File: src/rtl/tinker_pkg.sv
// Shared types and default widths for the Tinker memory arbiter slice.
package tinker_pkg;

    localparam int ADDR_W_DEF = 32;
    localparam int DATA_W_DEF = 64;

    // Arbiter sequencing states.
    typedef enum logic [1:0] {
        IDLE  = 2'd0,
        ISSUE = 2'd1,
        WAIT  = 2'd2,
        RESP  = 2'd3
    } arb_state_t;

    // Requester that owns the transaction in flight.
    typedef enum logic {
        OWN_IF = 1'b0,
        OWN_D  = 1'b1
    } owner_t;

endpackage

File: src/rtl/tinker_mem_arbiter_if.sv
// Request/response and memory-port bundle between the core requesters,
// the arbiter and the memory array.
interface tinker_mem_arbiter_if
    import tinker_pkg::*;
#(
    parameter int ADDR_W = ADDR_W_DEF,
    parameter int DATA_W = DATA_W_DEF
);
    logic              if_req_valid;
    logic              if_req_ready;
    logic [ADDR_W-1:0] if_req_addr;
    logic              if_rsp_valid;
    logic [31:0]       if_rsp_data;
    logic              d_req_valid;
    logic              d_req_ready;
    logic              d_req_we;
    logic [ADDR_W-1:0] d_req_addr;
    logic [DATA_W-1:0] d_req_wdata;
    logic              d_rsp_valid;
    logic [DATA_W-1:0] d_rsp_data;
    logic              m_en;
    logic              m_we;
    logic [ADDR_W-1:0] m_addr;
    logic [DATA_W-1:0] m_wdata;
    logic [DATA_W-1:0] m_rdata;
    logic              busy;

    // Arbiter side.
    modport slave (
        input  if_req_valid, if_req_addr,
        input  d_req_valid, d_req_we, d_req_addr, d_req_wdata,
        input  m_rdata,
        output if_req_ready, if_rsp_valid, if_rsp_data,
        output d_req_ready, d_rsp_valid, d_rsp_data,
        output m_en, m_we, m_addr, m_wdata, busy
    );

    // Requesters and memory side.
    modport master (
        output if_req_valid, if_req_addr,
        output d_req_valid, d_req_we, d_req_addr, d_req_wdata,
        output m_rdata,
        input  if_req_ready, if_rsp_valid, if_rsp_data,
        input  d_req_ready, d_rsp_valid, d_rsp_data,
        input  m_en, m_we, m_addr, m_wdata, busy
    );

endinterface

File: src/rtl/tinker_arb_pick.sv
// Combinational winner selection between fetch and data requesters.
module tinker_arb_pick (
    input  logic if_valid,
    input  logic d_valid,
    input  logic starve_hit,
    output logic grant_if,
    output logic grant_d
);

    // Data has priority unless fetch has already lost the limit of rounds in a row.
    always_comb begin
        grant_if = 1'b0;
        grant_d  = 1'b0;
        if (if_valid && (!d_valid || starve_hit)) begin
            grant_if = 1'b1;
        end else if (d_valid) begin
            grant_d = 1'b1;
        end else begin
            grant_if = 1'b0;
            grant_d  = 1'b0;
        end
    end

endmodule

File: src/rtl/tinker_mem_arbiter.sv
// Shares one fixed-latency single-ported memory between instruction fetch
// and data load/store. One transaction at a time: accept, issue, wait for
// read data, then a one-cycle response pulse to the owner.
module tinker_mem_arbiter
    import tinker_pkg::*;
#(
    parameter int ADDR_W     = ADDR_W_DEF,
    parameter int DATA_W     = DATA_W_DEF,
    parameter int MEM_LAT    = 2,
    parameter int STARVE_MAX = 4
) (
    input  logic                 clk,
    input  logic                 reset,
    tinker_mem_arbiter_if.slave  bus
);

    localparam int                CNT_W      = $clog2(STARVE_MAX + 1);
    localparam int                WAIT_W     = (MEM_LAT > 1) ? $clog2(MEM_LAT) : 1;
    localparam logic [CNT_W-1:0]  STARVE_LIM = CNT_W'(STARVE_MAX);
    localparam logic [WAIT_W-1:0] WAIT_INIT  = WAIT_W'(MEM_LAT - 1);

    arb_state_t        state_r;
    owner_t            owner_r;
    logic [CNT_W-1:0]  starve_cnt_r;
    logic [WAIT_W-1:0] wait_cnt_r;
    logic              m_en_r;
    logic              m_we_r;
    logic [ADDR_W-1:0] m_addr_r;
    logic [DATA_W-1:0] m_wdata_r;
    logic [DATA_W-1:0] rsp_data_r;
    logic              if_rsp_valid_r;
    logic              d_rsp_valid_r;

    logic idle_s;
    logic starve_hit_s;
    logic grant_if_s;
    logic grant_d_s;
    logic read_done_s;

    // Ready is only offered from IDLE and never while reset is held.
    assign idle_s       = (state_r == IDLE) && !reset;
    assign starve_hit_s = (starve_cnt_r == STARVE_LIM);
    assign read_done_s  = (state_r == WAIT) && (wait_cnt_r == '0);

    tinker_arb_pick u_pick (
        .if_valid   (bus.if_req_valid & idle_s),
        .d_valid    (bus.d_req_valid & idle_s),
        .starve_hit (starve_hit_s),
        .grant_if   (grant_if_s),
        .grant_d    (grant_d_s)
    );

    // State sequencing, owner capture and read-latency countdown.
    always_ff @(posedge clk) begin
        if (reset) begin
            state_r    <= IDLE;
            owner_r    <= OWN_IF;
            wait_cnt_r <= '0;
        end else begin
            case (state_r)
                IDLE: begin
                    if (grant_d_s) begin
                        owner_r <= OWN_D;
                        state_r <= ISSUE;
                    end else if (grant_if_s) begin
                        owner_r <= OWN_IF;
                        state_r <= ISSUE;
                    end else begin
                        state_r <= IDLE;
                    end
                end
                ISSUE: begin
                    if (m_we_r) begin
                        state_r <= RESP;
                    end else begin
                        wait_cnt_r <= WAIT_INIT;
                        state_r    <= WAIT;
                    end
                end
                WAIT: begin
                    if (wait_cnt_r == '0) begin
                        state_r <= RESP;
                    end else begin
                        wait_cnt_r <= wait_cnt_r - WAIT_W'(1);
                    end
                end
                RESP:    state_r <= IDLE;
                default: state_r <= IDLE;
            endcase
        end
    end

    // Count consecutive fetch losses; any fetch grant or idle fetch clears it.
    always_ff @(posedge clk) begin
        if (reset) begin
            starve_cnt_r <= '0;
        end else if (idle_s) begin
            if (!bus.if_req_valid || grant_if_s) begin
                starve_cnt_r <= '0;
            end else if (grant_d_s && (starve_cnt_r != STARVE_LIM)) begin
                starve_cnt_r <= starve_cnt_r + CNT_W'(1);
            end
        end
    end

    // Memory port: strobe for the single ISSUE cycle, address/data held after.
    always_ff @(posedge clk) begin
        if (reset) begin
            m_en_r    <= 1'b0;
            m_we_r    <= 1'b0;
            m_addr_r  <= '0;
            m_wdata_r <= '0;
        end else begin
            m_en_r <= 1'b0;
            m_we_r <= 1'b0;
            if (grant_d_s) begin
                m_en_r    <= 1'b1;
                m_we_r    <= bus.d_req_we;
                m_addr_r  <= bus.d_req_addr;
                m_wdata_r <= bus.d_req_wdata;
            end else if (grant_if_s) begin
                m_en_r   <= 1'b1;
                m_addr_r <= bus.if_req_addr;
            end
        end
    end

    // Response data and one-cycle valid pulse, raised on entry to RESP.
    always_ff @(posedge clk) begin
        if (reset) begin
            rsp_data_r     <= '0;
            if_rsp_valid_r <= 1'b0;
            d_rsp_valid_r  <= 1'b0;
        end else begin
            if_rsp_valid_r <= 1'b0;
            d_rsp_valid_r  <= 1'b0;
            if ((state_r == ISSUE) && m_we_r) begin
                rsp_data_r    <= '0;
                d_rsp_valid_r <= 1'b1;
            end else if (read_done_s) begin
                rsp_data_r     <= bus.m_rdata;
                if_rsp_valid_r <= (owner_r == OWN_IF);
                d_rsp_valid_r  <= (owner_r == OWN_D);
            end
        end
    end

    assign bus.if_req_ready = grant_if_s;
    assign bus.d_req_ready  = grant_d_s;
    assign bus.if_rsp_valid = if_rsp_valid_r;
    assign bus.if_rsp_data  = rsp_data_r[31:0];
    assign bus.d_rsp_valid  = d_rsp_valid_r;
    assign bus.d_rsp_data   = rsp_data_r;
    assign bus.m_en         = m_en_r;
    assign bus.m_we         = m_we_r;
    assign bus.m_addr       = m_addr_r;
    assign bus.m_wdata      = m_wdata_r;
    assign bus.busy         = (state_r != IDLE);

endmodule

File: src/flat_wrapper.sv
// flat-port wrapper written by rule: the top's interface ports become plain ports
module tinker_mem_arbiter_flat import tinker_pkg::*;
#(
    parameter int ADDR_W     = ADDR_W_DEF,
    parameter int DATA_W     = DATA_W_DEF,
    parameter int MEM_LAT    = 2,
    parameter int STARVE_MAX = 4
)
  (clk, reset, bus_if_req_valid, bus_if_req_addr, bus_d_req_valid, bus_d_req_we, bus_d_req_addr, bus_d_req_wdata, bus_m_rdata, bus_if_req_ready, bus_if_rsp_valid, bus_if_rsp_data, bus_d_req_ready, bus_d_rsp_valid, bus_d_rsp_data, bus_m_en, bus_m_we, bus_m_addr, bus_m_wdata, bus_busy);
  tinker_mem_arbiter_if #(.ADDR_W(ADDR_W), .DATA_W(DATA_W)) bus_i ();
  input  logic clk;
  input  logic reset;
  input wire logic [$bits(bus_i.if_req_valid)-1:0] bus_if_req_valid;
  input wire logic [$bits(bus_i.if_req_addr)-1:0] bus_if_req_addr;
  input wire logic [$bits(bus_i.d_req_valid)-1:0] bus_d_req_valid;
  input wire logic [$bits(bus_i.d_req_we)-1:0] bus_d_req_we;
  input wire logic [$bits(bus_i.d_req_addr)-1:0] bus_d_req_addr;
  input wire logic [$bits(bus_i.d_req_wdata)-1:0] bus_d_req_wdata;
  input wire logic [$bits(bus_i.m_rdata)-1:0] bus_m_rdata;
  output wire logic [$bits(bus_i.if_req_ready)-1:0] bus_if_req_ready;
  output wire logic [$bits(bus_i.if_rsp_valid)-1:0] bus_if_rsp_valid;
  output wire logic [$bits(bus_i.if_rsp_data)-1:0] bus_if_rsp_data;
  output wire logic [$bits(bus_i.d_req_ready)-1:0] bus_d_req_ready;
  output wire logic [$bits(bus_i.d_rsp_valid)-1:0] bus_d_rsp_valid;
  output wire logic [$bits(bus_i.d_rsp_data)-1:0] bus_d_rsp_data;
  output wire logic [$bits(bus_i.m_en)-1:0] bus_m_en;
  output wire logic [$bits(bus_i.m_we)-1:0] bus_m_we;
  output wire logic [$bits(bus_i.m_addr)-1:0] bus_m_addr;
  output wire logic [$bits(bus_i.m_wdata)-1:0] bus_m_wdata;
  output wire logic [$bits(bus_i.busy)-1:0] bus_busy;
  assign bus_i.if_req_valid = bus_if_req_valid;
  assign bus_i.if_req_addr = bus_if_req_addr;
  assign bus_i.d_req_valid = bus_d_req_valid;
  assign bus_i.d_req_we = bus_d_req_we;
  assign bus_i.d_req_addr = bus_d_req_addr;
  assign bus_i.d_req_wdata = bus_d_req_wdata;
  assign bus_i.m_rdata = bus_m_rdata;
  assign bus_if_req_ready = bus_i.if_req_ready;
  assign bus_if_rsp_valid = bus_i.if_rsp_valid;
  assign bus_if_rsp_data = bus_i.if_rsp_data;
  assign bus_d_req_ready = bus_i.d_req_ready;
  assign bus_d_rsp_valid = bus_i.d_rsp_valid;
  assign bus_d_rsp_data = bus_i.d_rsp_data;
  assign bus_m_en = bus_i.m_en;
  assign bus_m_we = bus_i.m_we;
  assign bus_m_addr = bus_i.m_addr;
  assign bus_m_wdata = bus_i.m_wdata;
  assign bus_busy = bus_i.busy;
  tinker_mem_arbiter #(.ADDR_W(ADDR_W), .DATA_W(DATA_W), .MEM_LAT(MEM_LAT), .STARVE_MAX(STARVE_MAX)) u_core (.clk(clk), .reset(reset), .bus(bus_i));
endmodule
File: config.mk
export PLATFORM = asap7
export DESIGN_NAME = tinker_mem_arbiter_flat
export DESIGN_NICKNAME = d
export VERILOG_FILES = /design/src/rtl/tinker_pkg.sv /design/src/rtl/tinker_mem_arbiter_if.sv /design/src/rtl/tinker_arb_pick.sv /design/src/rtl/tinker_mem_arbiter.sv /design/src/flat_wrapper.sv
export SDC_FILE = /design/constraint.sdc
export NUM_CORES = 1
export LEC_CHECK = 0
export BUFFER_PORTS_ARGS = -buffer_cell BUFx4_ASAP7_75t_R
export CORE_UTILIZATION = 45
export CORNER = WC
export CTS_BUF_LIST = BUFx4_ASAP7_75t_R BUFx8_ASAP7_75t_R
export DETAILED_ROUTE_END_ITERATION = 10
export MAX_ROUTING_LAYER = M5
export PLACE_DENSITY_LB_ADDON = 0.08
export SLEW_MARGIN = 25
export SYNTH_ARGS = -nofsm -noshare
export SYNTH_HDL_FRONTEND = slang
export SYNTH_SLANG_ARGS = --single-unit
File: constraint.sdc
# times in ps, capacitances in fF
create_clock -name clk -period 390 [get_ports clk]
set_input_delay 78 -clock clk [delete_from_list [all_inputs] [get_ports clk]]
set_output_delay 78 -clock clk [all_outputs]
set_load 2 [all_outputs]
# == Word-level counts from Yosys, hierarchy flattened ==
# Index checks and enable logic that the tools add are counted.
# totals
in_bits,197
elab_cells,68
output_inout_bits,199
reg_bits,171
# op_classes
add_sub_neg,2
n_reduce_logical,21
muxes,21
eq_ne,7
bitwise_logic,6
# ops
operator,count
32-bit 2-to-1 mux,2
1-bit 2-to-1 mux,13
2-bit one-hot mux with 4 select lines,1
2-bit nonzero test,4
3-bit 2-to-1 mux,2
2-bit AND reduction,3
1-bit logical AND,5
2-bit == test (second input constant),2
2-bit 2-to-1 mux,2
2-bit != test (second input constant),2
1-bit NOT,4
2-bit OR reduction,2
3-bit by 1-bit adder with 3-bit output (second input constant),1
3-bit == test (second input constant),1
1-bit logical NOT,3
3-bit != test (second input constant),1
3-bit OR reduction,1
1-bit bitwise AND,2
2-bit by 1-bit == test with 1-bit output (second input constant),1
2-bit logical NOT,1
1-bit logical OR,2
1-bit one-hot mux with 2 select lines,1
1-bit subtractor (second input constant),1

# == Depth between registers and ports, before layout ==
# Gate-level depths: netlist (run 1).
# depth
ltp_word,10
mapped_depth,8
ltp_nobuf,6

# == Modules after synthesis ==
# A second synthesis (run 1) with hierarchy kept.
# hier_totals
cells_unflattened,1022
area_unflattened_um2,119.760
# modules_own_cells
mod,seq_area_each_um2,cells_per_inst,area_per_inst_um2,instances
tinker_mem_arbiter,49.864,1019,119.483,1
tinker_arb_pick,0.000,3,0.277,1

# == Least setup slack after synthesis (run 1) ==
# No wires, ideal clock.
# synth_timing
path_type,register to register
start,register u_core.state_r[1]
end,register u_core.m_wdata_r[56] (netlist: u_core.bus.m_wdata[56])
setup_ps,26.9
synth_period_minus_slack_ps,436.5
arrival_ps,409.7
n_path_buf,3
path_stages_with_launch,9
slack_ps,-46.5
t_required_ps,363.1
path_cell_list,DFFHQNx1 > AND2x4 > INVx5 > OR3x2 > NOR2x2 > BUFx3 > BUFx6f > OA211x2 > BUFx6f
# synth_between
elab_chain_len,7
elab_cells_between_ends,9
# synth_lines
item,line_no,text
start: declaration,tinker_mem_arbiter.sv:22,arb_state_t state_r;
start signal: assignment,tinker_mem_arbiter.sv:56,state_r <= IDLE;
start signal: assignment,tinker_mem_arbiter.sv:64,state_r <= ISSUE;
start signal: assignment,tinker_mem_arbiter.sv:67,state_r <= ISSUE;
2-bit logical NOT *,tinker_mem_arbiter.sv:41,assign idle_s = (state_r == IDLE) && !reset;
1-bit logical AND *,tinker_mem_arbiter.sv:41,
1-bit bitwise AND,tinker_mem_arbiter.sv:47,".d_valid (bus.d_req_valid & idle_s),"
1-bit logical NOT,tinker_arb_pick.sv:14,if (if_valid && (!d_valid || starve_hit)) begin
1-bit logical OR,tinker_arb_pick.sv:14,
1-bit logical AND,tinker_arb_pick.sv:14,
1-bit 2-to-1 mux *,tinker_arb_pick.sv:14,
named net bus_d_req_ready,flat_wrapper.sv:23,output wire logic [$bits(bus_i.d_req_ready)-1:0] bus_d_req_ready;
end signal: assignment,tinker_mem_arbiter.sv:120,m_wdata_r <= bus.d_req_wdata;
end: declaration,tinker_mem_arbiter.sv:29,logic [DATA_W-1:0] m_wdata_r;
# Mark *: on every way through the listed nets, which the timed path passes. The rest lies on a longest branch.
# A chain may end at the register's enable or synchronous reset.

# == Worst setup path after layout (run 1) ==
# layout_timing
start,register u_core.starve_cnt_r[1]
end,output bus_if_req_ready
# layout_between
elab_chain_len,4
# layout_lines
item,line_no,text
start: declaration,tinker_mem_arbiter.sv:24,logic [CNT_W-1:0] starve_cnt_r;
start signal: assignment,tinker_mem_arbiter.sv:101,starve_cnt_r <= starve_cnt_r + CNT_W'(1);
3-bit == test,tinker_mem_arbiter.sv:42,assign starve_hit_s = (starve_cnt_r == STARVE_LIM);
1-bit logical OR,tinker_arb_pick.sv:14,
1-bit logical AND,tinker_arb_pick.sv:14,
1-bit 2-to-1 mux,tinker_arb_pick.sv:14,
end: declaration,flat_wrapper.sv:20,output wire logic [$bits(bus_i.if_req_ready)-1:0] bus_if_req_ready;
# Every way passes these cells.

==> qor.txt, run 1 <==
Overall power -> 1.24 mW
Post-route non-filler standard cell count -> 1362
Synthesis-to-layout area growth -> 28.8%
Post-route setup slack -> -58.4 ps
Fraction of the cycle the final worst path needs -> 115%
Number of design rule violations left after detail routing -> 0
Unrepaired setup endpoints after global routing -> yes
Post-route clock skew -> 9.06 ps
Final Max Slew Viols -> 0
Post-synthesis cell type with the largest combined area -> DFFHQNx1
Failing checks -> negative setup slack
Syn_nets -> 1221
Via count of the first global-routing pass -> 8224
Routed wire per std cell -> 2.13 um
Number of buffers on the longest clock path -> 2
Hold Crit Depth -> 2
I/O Buffers -> 395
Global placement routability congestion -> 0.591
Net count reported at finish -> 1426
Number of diodes -> 0
Slew Limit Headroom -> 57.2%
Maximum number of pins on one net before global-route repair -> 58
Later-pin clock latency in the skew report -> 118 ps
Vias per std cell -> 6.46
Most frequent cells after synthesis -> BUFx2 (207), DFFHQNx1 (171), INVx1 (170)
Count of cell types in the netlist -> 26
Top-level port count -> 396
Height of the die -> 18.5 um
Post-Route WL -> 2900 um
Maximum resistive drop on vdd -> 3890 uV
Tightest hold margin -> 17.2 ps
Data arrival at the endpoint of the critical path -> 370 ps
Final Setup Violations -> 95
Part of the Yosys area used for sequential elements -> 40.7%
Number of cell rows -> 60
Yosys synthesis warning count -> 1
H-Tree Depth -> 4
Number of hold violations in the final report -> 0
DRC marker count from the first detailed-route iteration -> 219
Detail Route Antenna Nets -> 0
Dominant cells by area after synthesis -> DFFHQNx1 (41%), OA211x2 (15%), BUFx2 (12%)
Inst Count DP -> 1321
Primary flip-flop cell chosen by synthesis mapping -> DFFHQNx1
Vias -> 8793
Mean Syn Cell Area -> 0.120 sq um
Power per cell area -> 7840 nW/um^2
Starting density of the core -> 45.9%
Total congestion overflow -> 0
Instance count of the mapped netlist -> 1024
Launching element type of the critical path -> register
Root buf cell -> BUFx4
Horizontal die dimension -> 18.5 um
Number of cells on the worst reg-to-reg path -> 7
Static leakage -> 2510 nW
Sort of element at the end of the critical path -> output pin
Total global routing track utilization -> 12.9%
Critical path data required time -> 312 ps
CTS clock-pin slew for the worst setup and hold paths -> 32 ps
Clock tree from TritonCTS -> built
Most numerous cell in the Yosys netlist -> BUFx2
Aggregate negative setup slack -> -916 ps
Setup slack at placement -> -21.7 ps
Achievable Freq -> 2.23 GHz
Number of detailed-route iterations in the first pass -> 4
Max Fanout on Critical Path -> 4
Crit Path Class -> reg2out
Detailed placement HPWL -> 2190 um
Fraction of final layout cells with drive strength greater than 1 -> 58.2%
Global-route wire length before repair -> 4350 um
Tightest Pin Transition -> 137 ps
Hold Path Class -> in2reg
Status -> finished with violations
Proportion of netlist area held by the largest area contributor -> 40.7%
Core region area -> 267 sq um
Max_cap viols -> 0
Number of buffers created by CTS -> 17
Die area -> 342 sq um
Sinks on Clock Net -> 171
Clock period minus final worst setup slack -> 448 ps
Synthesized area -> 123 sq um
Flip-flop and latch count after synthesis -> 171
Proportion of register bits with asynchronous set or reset after synthesis -> 0%
[critical path: stages (launching register included)]
cell      delay (ps)
DFFHQNx1          84
AND2x2            39
AO32x2            66
AND3x2            38
BUFx6f            27
[cell usage in the layout (no fill, tap or decap), types with 4 or more instances in the layout]
master | Yosys | routed
BUFx4 | 0 | 393
DFFHQNx1 | 171 | 171
INVx1 | 170 | 169
OA211x2 | 161 | 161
OR3x1 | 100 | 100
NAND2x1 | 66 | 66
OA21x2 | 36 | 36
OR2x2 | 32 | 32
BUFx6f | 44 | 18
BUFx8 | 0 | 17
BUFx2 | 207 | 16
BUFx12f | 2 | 11
BUFx3 | 8 | 7
NOR2x1 | 6 | 6
AND2x2 | 5 | 4
CKINVDCx8 | 0 | 4
[state kept, by name, indices dropped and copies added, names as in the netlist]
signal	count
u_core.starve_cnt_r	3
u_core.bus.m_wdata	64
u_core.bus.m_en	1
u_core.state_r	2
u_core.bus.m_addr	32
u_core.bus.m_we	1
u_core.owner_r	1
u_core.bus.if_rsp_valid	1
u_core.bus.d_rsp_valid	1
u_core.wait_cnt_r	1
u_core.bus.d_rsp_data	64
[per-stage QoR]
step / util (%) / cell area [sq um]
6_report: 59.1 / 158
5_1_grt: 59.1 / 158
4_1_cts: 58.4 / 156
3_5_place_dp: 55.5 / 148
3_3_place_gp: 55.5 / 148
2_1_floorplan: - / 123
[kinds of logic (layout without fill, tap and decap cells)]
family                 after synthesis  in the layout  share of synthesized area, %
AND/OR/NAND/NOR                    218            218                          15.7
AO/OA/AOI/OAI                      200            200                          18.6
XOR/XNOR                             2              2                         0.262
flip-flops                         171            171                          40.7
buffers and inverters              433            651                          24.7
[power breakdown]
group,total (mW),leakage (nW),switching (mW),internal [mW]
Clock,0.320,88.7,0.177,0.143
Sequential,0.514,457,0.0225,0.491
Combinational,0.403,1970,0.164,0.237
[repair_timing]
| item | CTS | global route |
|---|---|---|
| setup endpoints to repair | 88 | 105 |
| gates cloned | 0 | 4 |
| setup buffers | 2 | 3 |
| pin swaps | 6 | 1 |
| endpoints found under the hold margin | 1 | 0 |
| hold buffers | 1 | 0 |
| gates resized for setup | 30 | 28 |
[cell type report]
| class | count | area, sq um |
|---|---|---|
| clock buffer | 18 | 3.08 |
| clock inverter | 14 | 3.65 |
| fill | 1471 | 109 |
| inverter | 172 | 7.63 |
| multi-input combinational | 420 | 42.5 |
| sequential | 171 | 49.9 |
| tap | 120 | 3.50 |
| timing repair buffer | 447 | 47.6 |
[metal layers]
metal	part of all wire (%)	wire [um]	track usage, %
M2	39	1130	22.1
M3	40	1150	16.4
M4	13	364	5.48
M5	9.0	261	5.57
M6	0	0	-
M7	0	0	-
[worst paths after layout]
check | startpoint | endpoint | slack (ps)
setup / recovery | u_core.starve_cnt_r[1]$_SDFFE_PP0P_ | bus_if_req_ready | -58
hold / removal | bus_m_rdata[0] | u_core.bus.d_rsp_data[0]$_SDFFE_PP0P_ | 17
setup reg to reg | u_core.state_r[0]$_SDFFE_PP0P_ | u_core.bus.m_wdata[34]$_SDFFE_PP0P_ | -17
hold reg to reg | u_core.wait_cnt_r$_SDFFE_PP0P_ | u_core.bus.if_rsp_valid$_SDFF_PP0_ | 87
Note: power is estimated with default switching activity, not from simulation.
==> run 2: changes to the inputs <==
==> constraint.sdc (replaced) <==
# times in ps, capacitances in fF
create_clock -name clk -period 490 [get_ports clk]
set_input_delay 98 -clock clk [delete_from_list [all_inputs] [get_ports clk]]
set_output_delay 98 -clock clk [all_outputs]
set_load 2 [all_outputs]
==> qor.txt, run 2 (synthesis results as in run 1) <==
Final cell utilization of the core -> 56.7%
Total congestion overflow -> 0
Data arrival at the endpoint of the critical path -> 375 ps
Vias -> 8684
Routed wire per std cell -> 2.13 um
CTS clock-pin slew for the worst setup and hold paths -> 28 ps
Sinks on Clock Net -> 171
Number of buffers on the longest clock path -> 2
Aggregate negative setup slack -> 0 ps
Post-Route WL -> 2850 um
Clock tree from TritonCTS -> built
Unrepaired setup endpoints after global routing -> no
Global placement routability congestion -> 0.572
Maximum number of pins on one net before global-route repair -> 78
Fraction of the cycle the final worst path needs -> 96.4%
Later-pin clock latency in the skew report -> 116 ps
Number of detailed-route iterations in the first pass -> 3
Synthesis-to-layout area growth -> 23.4%
Area of combinational cells with multiple inputs -> 42.4 sq um
Die area -> 342 sq um
Final std cell area, no fill -> 151 sq um
Ordered list of cells on the worst path -> AND2x4, INVx5, OR3x2, NOR2x2, BUFx6f
Vias per std cell -> 6.51
Final Setup Violations -> 0
Fraction of final layout cells with drive strength greater than 1 -> 57.2%
Top-level port count -> 396
Starting density of the core -> 45.9%
Filler cell count -> 1473
Sort of element at the end of the critical path -> output pin
Detailed placement HPWL -> 2090 um
Number of buffers created by CTS -> 17
Post-route clock skew -> 8.71 ps
Detail Route Antenna Nets -> 0
Total global routing track utilization -> 12.8%
Hold Path Class -> in2reg
Via count of the first global-routing pass -> 8064
Number of hold violations in the final report -> 0
Clock period minus final worst setup slack -> 473 ps
H-Tree Depth -> 4
Hold-fix buffers at CTS -> 0
Launching element type of the critical path -> register
Max Fanout on Critical Path -> 6
Most used cells in the layout excluding fill and tap cells -> BUFx4 (395), DFFHQNx1 (171), INVx1 (169)
Static leakage -> 2350 nW
Worst path max stage delay -> 88 ps
Status -> finished clean
Top Family by Delay on Critical Path -> simple AND/OR/NAND/NOR gates
Global-route wire length before repair -> 4290 um
Slew Limit Headroom -> 42.5%
Max_cap viols -> 0
Final Max Slew Viols -> 0
Cell area after placement -> 145 sq um
Area taken by flip-flops and latches -> 49.9 sq um
Number of buffer and inverter stages on the critical path -> 2
Maximum resistive drop on vdd -> 3140 uV
Number of diodes -> 0
Commonest non-fill, non-tap cell in the layout -> BUFx4
Power per cell area -> 6270 nW/um^2
CP max stage cell -> DFFHQNx1
Achievable Freq -> 2.12 GHz
Core region area -> 267 sq um
Horizontal die dimension -> 18.5 um
Net count reported at finish -> 1399
Crit Path Class -> reg2out
Number of design rule violations left after detail routing -> 0
I/O Buffers -> 395
Root buf cell -> BUFx4
Critical path data required time -> 392 ps
Setup slack of the most critical reg-to-reg path -> 51 ps
Number of cell rows -> 60
Tightest Pin Transition -> 184 ps
Height of the die -> 18.5 um
DRC marker count from the first detailed-route iteration -> 175
run 2: changes by cell type in the layout (fill, tap and decap cells not counted), moves of 4 or more:
cell,before,now
BUFx12f,11,0
BUFx5,1,5
BUFx6f,18,4
CKINVDCx8,4,0
run 2: area by class of cell:
cell class	count	share of cell area, %
Sequential cell	171	33.0
Timing Repair Buffer	420	28.2
Multi-Input combinational cell	420	28.0
Inverter	172	5.04
Tap cell	120	2.31
Clock buffer	18	1.99
Clock inverter	13	1.46
run 2: through the flow:
| stage | setup slack [ps] | power [mW] | hold WS (ps) | cells |
|---|---|---|---|---|
| 3_5_place_dp | 41.1 | 0.724 | 95.7 | 1296 |
| 6_report | 17.4 | 0.949 | 20.3 | 1334 |
| 4_1_cts | 1.59 | 0.955 | 15.5 | 1330 |
| 5_1_grt | 0.675 | 0.979 | 12.3 | 1334 |
| 2_1_floorplan | 46.1 | 0.653 | 92.7 | 1024 |
| 3_3_place_gp | 41.7 | 0.724 | 95.7 | 1296 |
run 2: worst paths after layout:
path                                  startpoint                             endpoint  depth (start not counted)
min                                        reset    u_core.bus.d_rsp_valid$_SDFF_PP0_                          2
max reg2reg  u_core.starve_cnt_r[1]$_SDFFE_PP0P_  u_core.bus.m_wdata[23]$_SDFFE_PP0P_                          6
max               u_core.state_r[0]$_SDFFE_PP0P_                      bus_d_req_ready                          5
min reg2reg       u_core.wait_cnt_r$_SDFFE_PP0P_   u_core.bus.if_rsp_valid$_SDFF_PP0_                          1
run 2: metal layers:
layer	global-route usage, %	vias to the layer above	routed length [um]
M7	-	-	0
M4	5.36	224	353
M6	-	0	0
M5	4.81	0	232
M1	-	3479	-
M2	21.8	4420	1100
M3	16.8	561	1160
run 2: where the power goes:
part / internal (mW) / total, mW / switching (mW)
logic: 0.174 / 0.303 / 0.127
registers: 0.391 / 0.409 / 0.0178
clock network: 0.106 / 0.237 / 0.130
total: 0.672 / 0.949 / 0.275
run 2: worst register-to-register path, stage delays in order, from the launching register on:
cell	delay, ps
DFFHQNx1	86
AND2x2	38
AO32x2	63
BUFx2	38
BUFx3	67
OR3x1	83
OA211x2	53
run 2: timing repair:
action / 4_1_cts / 5_1_grt
pin swaps: 1 / 5
setup endpoints to repair: 2 / 2
setup buffers: 3 / 4
gates resized for setup: 0 / 3
hold endpoints to repair: 0 / 0
==> run 3: changes to the inputs <==
--- a/config.mk
+++ b/config.mk
@@ -5,11 +5,12 @@
 export SDC_FILE = /design/constraint.sdc
 export NUM_CORES = 1
 export LEC_CHECK = 0
-export BUFFER_PORTS_ARGS = -buffer_cell BUFx4_ASAP7_75t_R
+export BUFFER_PORTS_ARGS = -buffer_cell BUFx2_ASAP7_75t_R
 export CORE_UTILIZATION = 45
 export CORNER = WC
 export CTS_BUF_LIST = BUFx4_ASAP7_75t_R BUFx8_ASAP7_75t_R
 export DETAILED_ROUTE_END_ITERATION = 10
+export GPL_TIMING_DRIVEN = 0
 export MAX_ROUTING_LAYER = M5
 export PLACE_DENSITY_LB_ADDON = 0.08
 export SLEW_MARGIN = 25
==> qor.txt, run 3 (synthesis results as in run 1) <==
Number of buffers on the longest clock path -> 2
H-Tree Depth -> 4
Routed M3 length -> 1280 um
Achievable Freq -> 2.01 GHz
Sinks on Clock Net -> 171
M2 wire length -> 1170 um
Net count reported at finish -> 1645
Detail Route Antenna Nets -> 0
Crit Path Class -> reg2out
Maximum resistive drop on vdd -> 3110 uV
Later-pin clock latency in the skew report -> 116 ps
Die area -> 342 sq um
DRC marker count from the first detailed-route iteration -> 175
Filler cell count -> 1609
Slew Limit Headroom -> 69.7%
Detailed placement HPWL -> 2400 um
Maximum number of pins on one net before global-route repair -> 19
Core region area -> 267 sq um
Clock tree from TritonCTS -> built
Status -> finished with violations
Horizontal die dimension -> 18.5 um
Number of cell rows -> 60
Total congestion overflow -> 0
Aggregate negative setup slack -> -7.70 ps
Uppermost metal layer occupied by signal nets -> M5
Hold Path Class -> in2reg
Top Family by Delay on Critical Path -> buffers and inverters
Launching element type of the critical path -> register
Clock period minus final worst setup slack -> 496 ps
CTS clock-pin slew for the worst setup and hold paths -> 29 ps
Commonest non-fill, non-tap cell in the layout -> BUFx2
Root buf cell -> BUFx4
Number of hold violations in the final report -> 0
Tightest hold margin -> 10.8 ps
Final cell utilization of the core -> 60.5%
Most used cells in the layout excluding fill and tap cells -> BUFx2 (602), DFFHQNx1 (171), INVx1 (170)
Tightest Pin Transition -> 96.9 ps
Post-route non-filler standard cell count -> 1581
Number of design rule violations left after detail routing -> 0
Vias -> 9696
Height of the die -> 18.5 um
Ordered list of cells on the worst path -> AND2x2, AO32x1, BUFx6f, BUFx12f, AND3x1, BUFx3
Max_cap viols -> 0
Final Max Slew Viols -> 0
Global placement routability congestion -> 0.584
Failing checks -> negative setup slack
Synthesis-to-layout area growth -> 31.8%
Sort of element at the end of the critical path -> output pin
Power per cell area -> 6110 nW/um^2
Number of buffer and inverter stages on the critical path -> 3
Unrepaired setup endpoints after global routing -> yes
Vias per std cell -> 6.13
Worst path max stage delay -> 84 ps
Max Fanout on Critical Path -> 4
CP max stage cell -> DFFHQNx1
Number of detailed-route iterations in the first pass -> 4
Routed wire per std cell -> 1.94 um
Top-level port count -> 396
Data arrival at the endpoint of the critical path -> 398 ps
I/O Buffers -> 394
Inst Count DP -> 1538
Starting density of the core -> 45.9%
Global-route wire length before repair -> 4660 um
Final Setup Violations -> 2
Fraction of the cycle the final worst path needs -> 101%
Via count of the first global-routing pass -> 9185
Post-route setup slack -> -6.28 ps
Post-Route WL -> 3060 um
Number of diodes -> 0
Post-route clock skew -> 7.61 ps
Hold-fix buffers at CTS -> 0
Number of buffers created by CTS -> 17
Critical path data required time -> 392 ps
Total global routing track utilization -> 13.8%
Fraction of final layout cells with drive strength greater than 1 -> 64.3%
Sum of M4 wire segment lengths after detailed routing -> 384 um
Static leakage -> 2490 nW
-- run 3: changes by cell type in the layout (fill, tap and decap cells not counted), moves of 2 or more --
cell	delta
BUFx2	+589
BUFx4	-393
BUFx6f	+42
BUFx3	+10
BUFx5	-5
BUFx12f	+3
BUFx8	+2
INVx3	-2
INVx4	+2
-- run 3: through the flow --
stage	setup slack (ps)	power [mW]	area [sq um]
floorplan	46.1	0.653	123
global placement	-36.8	0.748	155
detailed placement	-37.6	0.750	155
CTS	-12.8	0.993	161
global route	-21.5	1.02	162
finish	-6.28	0.987	162
-- run 3: path summary, 6_finish.rpt --
check	from	slack (ps)	cells past startpoint	endpoint
hold reg to reg	u_core.wait_cnt_r$_SDFFE_PP0P_	94	1	u_core.bus.if_rsp_valid$_SDFF_PP0_
hold / removal	bus_d_req_we	11	2	u_core.bus.m_we$_SDFF_PP0_
setup reg to reg	u_core.starve_cnt_r[1]$_SDFFE_PP0P_	11	9	u_core.bus.m_wdata[40]$_SDFFE_PP0P_
setup / recovery	u_core.starve_cnt_r[1]$_SDFFE_PP0P_	-6	6	bus_if_req_ready
-- run 3: timing repair --
action | CTS | global route
resized for setup | 10 | 9
setup buffers | 13 | 0
pin swaps | 5 | 0
setup endpoints to repair | 2 | 86
-- run 3: final cells by class --
cell class | count | area, sq um | share of cell area, %
inverter | 172 | 7.60 | 4.70
multi-input combinational | 420 | 42.4 | 26.2
sequential | 171 | 49.9 | 30.9
timing repair buffer | 407 | 29.8 | 18.5
buffer | 259 | 22.9 | 14.2
tap | 120 | 3.50 | 2.17
clock buffer | 20 | 3.35 | 2.08
clock inverter | 12 | 2.13 | 1.32
-- run 3: worst reg2reg max path, delay by kind of cell (launching register included) --
family	cells	stage delay [ps]
DFF	1	84
buffers and inverters	5	203
and+or+nand+nor	2	87
AOI/OAI and AO/OA	2	103
-- run 3: where the power goes --
group	internal [mW]	switching [mW]	total, mW
clock	0.116	0.130	0.246
combinational	0.185	0.144	0.331
sequential	0.391	0.0181	0.410
-- run 3: layer usage --
layer | vias up | global-route usage (%)
M1 | 3972 | -
M5 | 0 | 4.57
M3 | 669 | 19.3
M4 | 221 | 5.41
M6 | 0 | -
M2 | 4834 | 23.2
M7 | - | -
